--- src/rtl/mem_wb_skid_reg.sv ---
// rtl/mem_wb_skid_reg.sv - two-entry MEM/WB pipeline skid register with forwarding tap
module mem_wb_skid_reg #(
    parameter int DATA_W = 32,
    parameter int DST_W  = 4
) (
    input  logic              clk,
    input  logic              rst,
    input  logic              flush,
    input  logic              inValid,
    output logic              inReady,
    input  logic              wbEnIn,
    input  logic              memReadEnIn,
    input  logic [DATA_W-1:0] aluResultIn,
    input  logic [DATA_W-1:0] memReadValueIn,
    input  logic [DST_W-1:0]  dstIn,
    output logic              outValid,
    input  logic              outReady,
    output logic              wbEn,
    output logic              memReadEn,
    output logic [DATA_W-1:0] aluResult,
    output logic [DATA_W-1:0] memReadValue,
    output logic [DST_W-1:0]  dst,
    output logic              fwdValid,
    output logic [DST_W-1:0]  fwdDst,
    output logic [DATA_W-1:0] fwdValue,
    output logic [1:0]        occupancy
);

    localparam int ENTRY_W = 2 + 2 * DATA_W + DST_W;

    typedef enum logic [1:0] {EMPTY = 2'd0, ONE = 2'd1, TWO = 2'd2} state_t;
    typedef enum logic [1:0] {H_HOLD, H_IN, H_SKID, H_CLR} head_op_t;
    typedef enum logic [1:0] {S_HOLD, S_IN, S_CLR} skid_op_t;

    state_t             state_q;
    state_t             state_d;
    head_op_t           head_op;
    skid_op_t           skid_op;
    logic               accept;
    logic               consume;
    logic [ENTRY_W-1:0] head_q;
    logic [ENTRY_W-1:0] skid_q;
    logic [ENTRY_W-1:0] in_entry;
    logic               head_wb;
    logic               head_mr;

    assign in_entry = {wbEnIn, memReadEnIn, aluResultIn, memReadValueIn, dstIn};

    // Handshakes depend on registered state only, so inReady never sees outReady.
    assign accept  = inValid && (state_q != TWO);
    assign consume = (state_q != EMPTY) && outReady;

    always_ff @(posedge clk) begin
        if (rst || flush) begin
            state_q <= EMPTY;
        end else begin
            state_q <= state_d;
        end
    end

    always_comb begin
        state_d = state_q;
        head_op = H_HOLD;
        skid_op = S_HOLD;
        case (state_q)
            EMPTY: begin
                if (accept) begin
                    state_d = ONE;
                    head_op = H_IN;
                end
            end
            ONE: begin
                if (accept && consume) begin
                    head_op = H_IN;
                end else if (accept) begin
                    state_d = TWO;
                    skid_op = S_IN;
                end else if (consume) begin
                    state_d = EMPTY;
                    head_op = H_CLR;
                end
            end
            TWO: begin
                if (consume) begin
                    state_d = ONE;
                    head_op = H_SKID;
                    skid_op = S_CLR;
                end
            end
            default: begin
                state_d = EMPTY;
                head_op = H_CLR;
                skid_op = S_CLR;
            end
        endcase
    end

    always_comb begin
        outValid  = (state_q != EMPTY);
        inReady   = (state_q != TWO);
        occupancy = state_q;
    end

    always_ff @(posedge clk) begin
        if (rst || flush) begin
            head_q <= '0;
            skid_q <= '0;
        end else begin
            case (head_op)
                H_IN:    head_q <= in_entry;
                H_SKID:  head_q <= skid_q;
                H_CLR:   head_q <= '0;
                default: head_q <= head_q;
            endcase
            case (skid_op)
                S_IN:    skid_q <= in_entry;
                S_CLR:   skid_q <= '0;
                default: skid_q <= skid_q;
            endcase
        end
    end

    assign {head_wb, head_mr, aluResult, memReadValue, dst} = head_q;

    assign wbEn      = head_wb && outValid;
    assign memReadEn = head_mr;
    assign fwdValid  = outValid && head_wb;
    assign fwdDst    = dst;
    assign fwdValue  = head_mr ? memReadValue : aluResult;

endmodule

--- config.mk ---
export PLATFORM = asap7
export DESIGN_NAME = mem_wb_skid_reg
export DESIGN_NICKNAME = d
export VERILOG_FILES = /design/src/rtl/mem_wb_skid_reg.sv
export SDC_FILE = /design/constraint.sdc
export NUM_CORES = 1
export LEC_CHECK = 0
export BUFFER_PORTS_ARGS = -buffer_cell BUFx2_ASAP7_75t_R
export CORE_ASPECT_RATIO = 1.1
export CORE_MARGIN = 1
export CORE_UTILIZATION = 31
export CORNER = TC
export DETAILED_ROUTE_END_ITERATION = 8
export GPL_ROUTABILITY_DRIVEN = 0
export PLACE_DENSITY = 0.56
export SLEW_MARGIN = 20
export SYNTH_ARGS = -nofsm -noshare
export SYNTH_HDL_FRONTEND = slang
export SYNTH_SLANG_ARGS = --single-unit
--- constraint.sdc ---
# times in ps, capacitances in fF
create_clock -name clk -period 550 [get_ports clk]
set_input_delay 27.5 -clock clk [delete_from_list [all_inputs] [get_ports clk]]
set_output_delay 27.5 -clock clk [all_outputs]
set_load 2 [all_outputs]
=== Word level (Yosys, flattened, before mapping) ===
Cells that the tools add are included.

* Register bits: 142
* Bits of input ports: 75
* Output and inout port bits: 111
* Word-level logic and storage cells: 42

* Equal/unequal tests: 12
* Multiplexer cells: 17
* Reduce and logical (&&, ||, !) cells: 10

{| class="wikitable"
|+ Operators with widths
! operator !! count
|-
| $pmux W70 S3 || 1
|-
| $pmux W70 S2 || 1
|-
| $mux W32 || 1
|-
| $mux W2 || 9
|-
| $pmux W2 S3 || 3
|-
| $eq A2 B2 Y1 const B || 4
|-
| $ne A2 B2 Y1 const B || 4
|-
| $eq A2 B1 Y1 const B || 3
|-
| $logic_and A1 B1 Y1 || 4
|-
| $reduce_and A4 Y1 || 1
|-
| $reduce_bool A2 Y1 || 2
|-
| $ne A3 B3 Y1 const B || 1
|-
| $reduce_bool A3 Y1 || 1
|-
| $logic_not A2 Y1 || 1
|-
| $mux W1 || 2
|-
| $logic_or A1 B1 Y1 || 1
|}

=== Depth between registers and ports, before layout ===
Gate-level depths: netlist of run 1.

* Depth after elaboration: 8
* Depth in mapped cells: 7
* Depth with buffers taken out: 4

=== Worst setup path after synthesis of run 1 ===
No wires, ideal clock.

* Kind: register -> register
* From: reg state_q[1], in the netlist occupancy[1]
* To: reg skid_q[50]
* Data arrival time: 230.2 ps
* Data required time: 529.9 ps
* Path slack: 299.7 ps
* Cell stages (with the launch flop): 8
* Path through: DFFHQNx1 INVx3 OR4x1 BUFx3 BUFx3 BUFx3 NAND2x1 OA211x2

* Word-level cells in the longest chain between the ends: 7
* Elaborated cells between the ends (all ways): 16
* Classes of those cells: eq/ne: 5; mux: 5; reduce/logical: 6

{| class="wikitable"
|+ RTL lines
! what !! RTL line !! source
|-
| start: declaration || 35 || <nowiki>state_t state_q;</nowiki>
|-
| start signal: assignment || 57 || <nowiki>state_q <= state_d;</nowiki>
|-
| $ne A2 B2 Y1 / $reduce_bool A2 Y1 (equally long branches) || 50, 51 ||
|-
| $logic_and A1 B1 Y1 (on tied branches) || 50, 51 ||
|-
| $mux W1 / $logic_and A1 B1 Y1 (equally long branches) || 75, 73 ||
|-
| $mux W1 || 73 || <nowiki>if (accept && consume) begin</nowiki>
|-
| $pmux W2 S3 (*) || 65 || <nowiki>case (state_q)</nowiki>
|-
| $eq A2 B2 Y1 / $eq A2 B1 Y1 (equally long branches) || 115 || <nowiki>case (skid_op)</nowiki>
|-
| $pmux W70 S2 / $reduce_bool A2 Y1 (equally long branches) || -- ||
|-
| end signal: assignment || 116 || <nowiki>S_IN: skid_q <= in_entry;</nowiki>
|-
| end signal: assignment || 118 || <nowiki>default: skid_q <= skid_q;</nowiki>
|-
| end: declaration || 42 || <nowiki>logic [ENTRY_W-1:0] skid_q;</nowiki>
|}

Every way passes the cells marked *; elsewhere a longest branch is shown, timed or not.
A chain may end at the register's enable or synchronous reset.

=== Worst setup path after layout of run 1 ===
* From: reg state_q[0], in the netlist occupancy[0]
* To: reg skid_q[22]

Same word-level chain as after synthesis.

==> flow_metrics.env, run 1 <==
export IMPL_status="finished, final reports clean"
export IMPL_start_util_pct=31.55
export IMPL_grt_pass1_vias=8062
export IMPL_fp_row_count=71
export IMPL_dieHeight_microns=21.47
export IMPL_final_cell_mix="332 x BUFx2, 176 x NAND2x1, 139 x DFFHQNx1"
export IMPL_tightest_slew_ps=215.5
export IMPL_cp_start_kind="flip-flop"
export IMPL_drt_wl_total_microns=2697
export IMPL_cts_buffer_depth=2
export IMPL_p_per_area_nw_per_um2=5653
export IMPL_drive_above_1_share_pct=51.31
export IMPL_seqCellArea_sq_um=41.45
export IMPL_comb_power_share_pct=15.5
export IMPL_power_frac_seq_pct=43.3
export IMPL_cp_required_ps=619
export IMPL_switching_share_pct=25.05
export IMPL_die_area_sq_um=422.9
export IMPL_synthCells=881
export IMPL_syn_avg_cell_area_sq_um=0.1212
export IMPL_p_clk_share_pct=41.2
export IMPL_r2r_start="occupancy[0]"
export IMPL_holdPathEnd="head_q[35]"
export IMPL_crit_type="reg -> reg"
export IMPL_cts_tree="built"
export IMPL_dpl_hpwl_microns=1528
export IMPL_ys_seq_area_share_pct=38.77
export IMPL_maxCapViolations=0
export IMPL_hold_class="in -> reg"
export IMPL_drv_slew=0
export IMPL_fmax_mhz=2451
export IMPL_timing_final_crit_period_ps=408.0
export IMPL_whs_path_depth=4
export IMPL_cts_made_buffers=17
export IMPL_p_sw_w=0.0001872
export IMPL_netlist_area_sq_um=106.8
export IMPL_clkTransAtPathRegs_ps=15
export IMPL_grt_remaining_overflow=0
export IMPL_setup_violations=0
export IMPL_slew_headroom_pct=32.65
export IMPL_grt_pass1_wl_microns=4176
export IMPL_htree_levels=4
export IMPL_fillers=1739
export IMPL_clock_latency_ps=84
export IMPL_post_cts_setup_buffer_count=0
export IMPL_finalClockSkew_ps=5.156
export IMPL_ys_flop_type="DFFHQNx1"
export IMPL_fin_crit_sh_pct=74.18
export IMPL_final_nets=1168
export IMPL_grt_usage_pct=7.716
export IMPL_r2r_slack_ps=142
export IMPL_cp_end_kind="flip-flop"
export IMPL_async_reset_ff_share_pct=0
export IMPL_vias=8557
export IMPL_worst_slack_ps=142.0
export IMPL_grt_start_max_net_pins=77
export IMPL_leakage_nw=127.5
export IMPL_syn_nets=956
export IMPL_ys_ff_latch=142
export IMPL_internal_power_w=0.0005599
export IMPL_final_common_cell="BUFx2"
export IMPL_final_antenna_net_count=0
export IMPL_first_pass_iters=3
export IMPL_fin_tns_setup_ps=0
export IMPL_clock_sinks=142
export IMPL_viasPerCell=6.862
export IMPL_routedWlPerCell_microns=2.163
export IMPL_first_iter_violations=155
export IMPL_die_x_microns=19.70
export IMPL_fp_coreArea_sq_um=338.5
export IMPL_crit_fanout=76
export IMPL_hold_violations=0
export IMPL_rr_endpoint="skid_q[22]"
export IMPL_pre_cts_slack_ps=174.6
export IMPL_r2r_cells=5
export IMPL_vdd_drop_max_uv=1781
export IMPL_holdCritStartpoint="memReadValueIn[31]"
export IMPL_rsz0062_at_grt="no"
export IMPL_multi_input_area_sq_um=50.40
export IMPL_port_buffers=185
export IMPL_io_pins=186
export IMPL_cts_root_buf="BUFx4"
export IMPL_drc=0
export IMPL_ys_warnings_count=1
export IMPL_diodes=0
export IMPL_synth_cell_type_count=22
export IMPL_arrival_ps=477
export IMPL_area_delta_synth_final_pct=23.74
[timing repair]
action,CTS,global route
hold buffers,146,0
setup endpoints to repair,0,0
hold endpoints to repair,142,0
resized for setup,0,0
[registers in the layout, indices dropped and copies added (netlist names)]
register and flops:
occupancy 2, skid_q 70, head_q 70
[kinds of logic (layout without fill, tap and decap cells)]
kind of cell / count (synthesis) / count (layout) / synth area share (%)
AOI/OAI and AO/OA: 320 / 320 / 31.57
buffers and inverters: 231 / 455 / 14.05
and+or+nand+nor: 188 / 188 / 15.62
DFF: 142 / 142 / 38.77
[cell usage after synthesis (2+ instances only)]
library cell  number  area, sq um
NAND2x1          176        15.40
AO21x1            72        6.299
AO32x1            69        8.048
OA21x2           105        10.72
INVx1             74        3.237
BUFx3              7       0.6124
OR3x1              2       0.1750
OA211x2           71        8.281
BUFx6f             3       0.4374
BUFx2            146        10.64
DFFHQNx1         142        41.41
AND2x2             4       0.3499
[worst max-delay path by stage]
| stage | from | end | slack (ps) | cells after the start |
|---|---|---|---|---|
| global placement | occupancy[0] | skid_q[50] | 172 | 5 |
| CTS | occupancy[0] | fwdValid | 166 | 4 |
| global route | occupancy[0] | skid_q[20] | 146 | 5 |
| finish | occupancy[0] | skid_q[22] | 142 | 5 |
| floorplan | occupancy[1] | skid_q[50] | 300 | 7 |
| detailed placement | occupancy[1] | head_q[19] | 175 | 4 |
[metal layers]
metal	vias up	routed length, microns	part of all wire (%)	GRT usage (%)
M3	455	1239	46	15.00
M5	0	87	3.2	2.015
M4	100	220	8.2	2.668
M7	-	0	0	0
M1	3383	-	-	-
M2	4619	1149	43	17.94
M6	0	0	0	0
[final cells by class]
class / count / area share (%)
inverters: 75 / 2.504
clock inverters: 7 / 0.4302
well taps: 142 / 3.133
repair buffers: 349 / 20.89
multi-input cells: 508 / 38.14
flip-flops and latches: 142 / 31.36
clock buffers: 24 / 3.541
[per-stage QoR]
| stage | hold slack, ps | power, W | cells | area, sq um | util (%) |
|---|---|---|---|---|---|
| 3_5_place_dp | 64.72 | 0.0004283 | 1064 | 114.5 | 33.82 |
| 5_1_grt | 1.421 | 0.0007675 | 1247 | 132.2 | 39.04 |
| 4_1_cts | 2.540 | 0.0007502 | 1241 | 130.4 | 38.52 |
| 6_report | 7.968 | 0.0007472 | 1247 | 132.2 | 39.04 |
| 2_1_floorplan | 46.90 | 0.0004044 | 881 | 106.8 | - |
| 3_3_place_gp | 64.67 | 0.0004282 | 1061 | 114.1 | 33.70 |
[power by group through the flow]
stage | Combinational (W) | Sequential (W) | Clock (W)
3_5_place_dp | 0.0000952 | 0.000333 | 0
5_1_grt | 0.000122 | 0.000323 | 0.000322
2_1_floorplan | 0.0000731 | 0.000331 | 0
3_3_place_gp | 0.0000951 | 0.000333 | 0
6_report | 0.000116 | 0.000323 | 0.000308
4_1_cts | 0.000113 | 0.000323 | 0.000314
[worst max-delay path: stages, from the launching register on]
cell and delay [ps]:
DFFHQNx2 73, BUFx3 86, OR4x1 71, BUFx10 38, NAND2x1 32, OA211x2 32
No activity file was read; power rests on OpenSTA's default activity.
==> run 2, diff against run 1 <==
==> constraint.sdc (replaced) <==
# times in ps, capacitances in fF
create_clock -name clk -period 390 [get_ports clk]
set_input_delay 19.5 -clock clk [delete_from_list [all_inputs] [get_ports clk]]
set_output_delay 19.5 -clock clk [all_outputs]
set_load 2 [all_outputs]
==> run 2 against run 1 <==
Compared with the run above:
- critical path depth is 1 lower
- clock skew hardly changed
- utilization is 1.3 points higher
- highest routed layer unchanged
- combinational power is 41% higher
- sequential share of layout area is 1.0 points lower
==> flow_metrics.env, run 2 (synthesis gave the netlist of run 1 again) <==
export IMPL_cts_buffer_depth=2
export IMPL_rsz0062_at_grt="no"
export IMPL_fin_crit_sh_pct=86.97
export IMPL_port_buffers=185
export IMPL_fin_tns_setup_ps=0
export IMPL_htree_levels=4
export IMPL_area_delta_synth_final_pct=27.82
export IMPL_vdd_drop_max_uv=2427
export IMPL_drv_slew=0
export IMPL_grt_pass1_vias=8538
export IMPL_grt_start_max_net_pins=83
export IMPL_worst_slack_ps=50.81
export IMPL_placed_cells=1064
export IMPL_grt_usage_pct=7.555
export IMPL_dpl_hpwl_microns=1489
export IMPL_cp_slowest_stage_delay_ps=72
export IMPL_drive_above_1_share_pct=53.94
export IMPL_cts_root_buf="BUFx4"
export IMPL_final_cell_mix="401 x BUFx2, 176 x NAND2x1, 139 x DFFHQNx1"
export IMPL_cts_made_buffers=17
export IMPL_maxCapViolations=0
export IMPL_cts_resized=0
export IMPL_grt_pass1_wl_microns=4134
export IMPL_cp_start_kind="flip-flop"
export IMPL_first_pass_iters=3
export IMPL_fp_row_count=71
export IMPL_dieHeight_microns=21.47
export IMPL_tightest_slew_ps=230.1
export IMPL_fillers=1770
export IMPL_slew_headroom_pct=28.09
export IMPL_cp_required_ps=371
export IMPL_cp_slowest_cell="DFFHQNx2"
export IMPL_final_antenna_net_count=0
export IMPL_crit_type="reg -> out"
export IMPL_die_area_sq_um=422.9
export IMPL_final_common_cell="BUFx2"
export IMPL_leakage_nw=132.9
export IMPL_crit_fanout=46
export IMPL_cts_tree="built"
export IMPL_arrival_ps=320
export IMPL_final_nets=1230
export IMPL_clkTransAtPathRegs_ps=15
export IMPL_clock_latency_ps=84
export IMPL_path_cells="BUFx3, NAND2x1, AND2x2, BUFx2"
export IMPL_hold_violations=0
export IMPL_whs_path_depth=4
export IMPL_p_per_area_nw_per_um2=8379
export IMPL_diodes=0
export IMPL_timing_final_crit_period_ps=339.2
export IMPL_multi_input_area_sq_um=50.40
export IMPL_io_pins=186
export IMPL_routedWlPerCell_microns=2.034
export IMPL_pre_cts_slack_ps=80.79
export IMPL_first_iter_violations=192
export IMPL_cp_end_kind="primary output"
export IMPL_fp_coreArea_sq_um=338.5
export IMPL_seqCellArea_sq_um=41.45
export IMPL_hold_class="in -> reg"
export IMPL_drc=0
export IMPL_drt_wl_total_microns=2665
export IMPL_vias=8834
export IMPL_start_util_pct=31.55
export IMPL_fmax_mhz=2948
export IMPL_status="finished, final reports clean"
export IMPL_die_x_microns=19.70
export IMPL_hold_ws_ps=4.819
export IMPL_grt_remaining_overflow=0
export IMPL_clock_sinks=142
export IMPL_setup_violations=0
export IMPL_final_cells=1310
export IMPL_finalClockSkew_ps=5.177
export IMPL_viasPerCell=6.744
export IMPL_r2r_cells=6
-- run 2: cell types whose count changed in the layout (fill, tap and decap cells not counted), moves of 3 or more --
cell	before	now
BUFx16f	4	0
BUFx24	1	4
INVx3	6	3
BUFx2	332	401
-- run 2: worst paths after layout --
| check | startpoint | endpoint | slack (ps) |
|---|---|---|---|
| setup / recovery | occupancy[1] | fwdValid | 51 |
| hold / removal | aluResultIn[15] | head_q[51] | 5 |
| setup reg to reg | occupancy[1] | skid_q[20] | 55 |
| hold reg to reg | head_q[69] | head_q[69] | 65 |
-- run 2: metrics by stage --
stage / util (%) / total power [W] / area, sq um
finish: 40.33 / 0.001144 / 136.5
global route: 40.33 / 0.001173 / 136.5
CTS: 40.12 / 0.001151 / 135.8
detailed placement: 33.77 / 0.0006034 / 114.3
global placement: 33.77 / 0.0006033 / 114.3
floorplan: - / 0.0005702 / 106.8
-- run 2: what timing repair did --
item / in CTS / in global routing
hold buffers: 204 / 10
endpoints found under the hold margin: 142 / 10
setup buffers: 0 / 0
-- run 2: metal layers --
layer | wire length, microns | track usage [%]
M4 | 207 | 2.547
M7 | 0 | 0
M5 | 79 | 1.995
M6 | 0 | 0
M2 | 1098 | 16.85
M3 | 1280 | 15.34
-- run 2: area by class of cell --
class / instances / share of cell area, %
flip-flops and latches: 142 / 30.36
well taps: 142 / 3.033
inverters: 75 / 2.424
multi-input cells: 508 / 36.92
repair buffers: 411 / 22.43
clock inverters: 3 / 0.1815
clock buffers: 29 / 4.656
-- run 2: where the power goes --
group          internal, W  switching [W]
sequential        0.000448     0.00000613
combinational    0.0000868      0.0000769
clock             0.000345       0.000181
total             0.000880       0.000264
-- run 2: critical path: cells and delay by family (launching register included) --
family | cells | cell delay, ps
buf+inv | 2 | 78
flops | 1 | 72
simple gates | 2 | 75
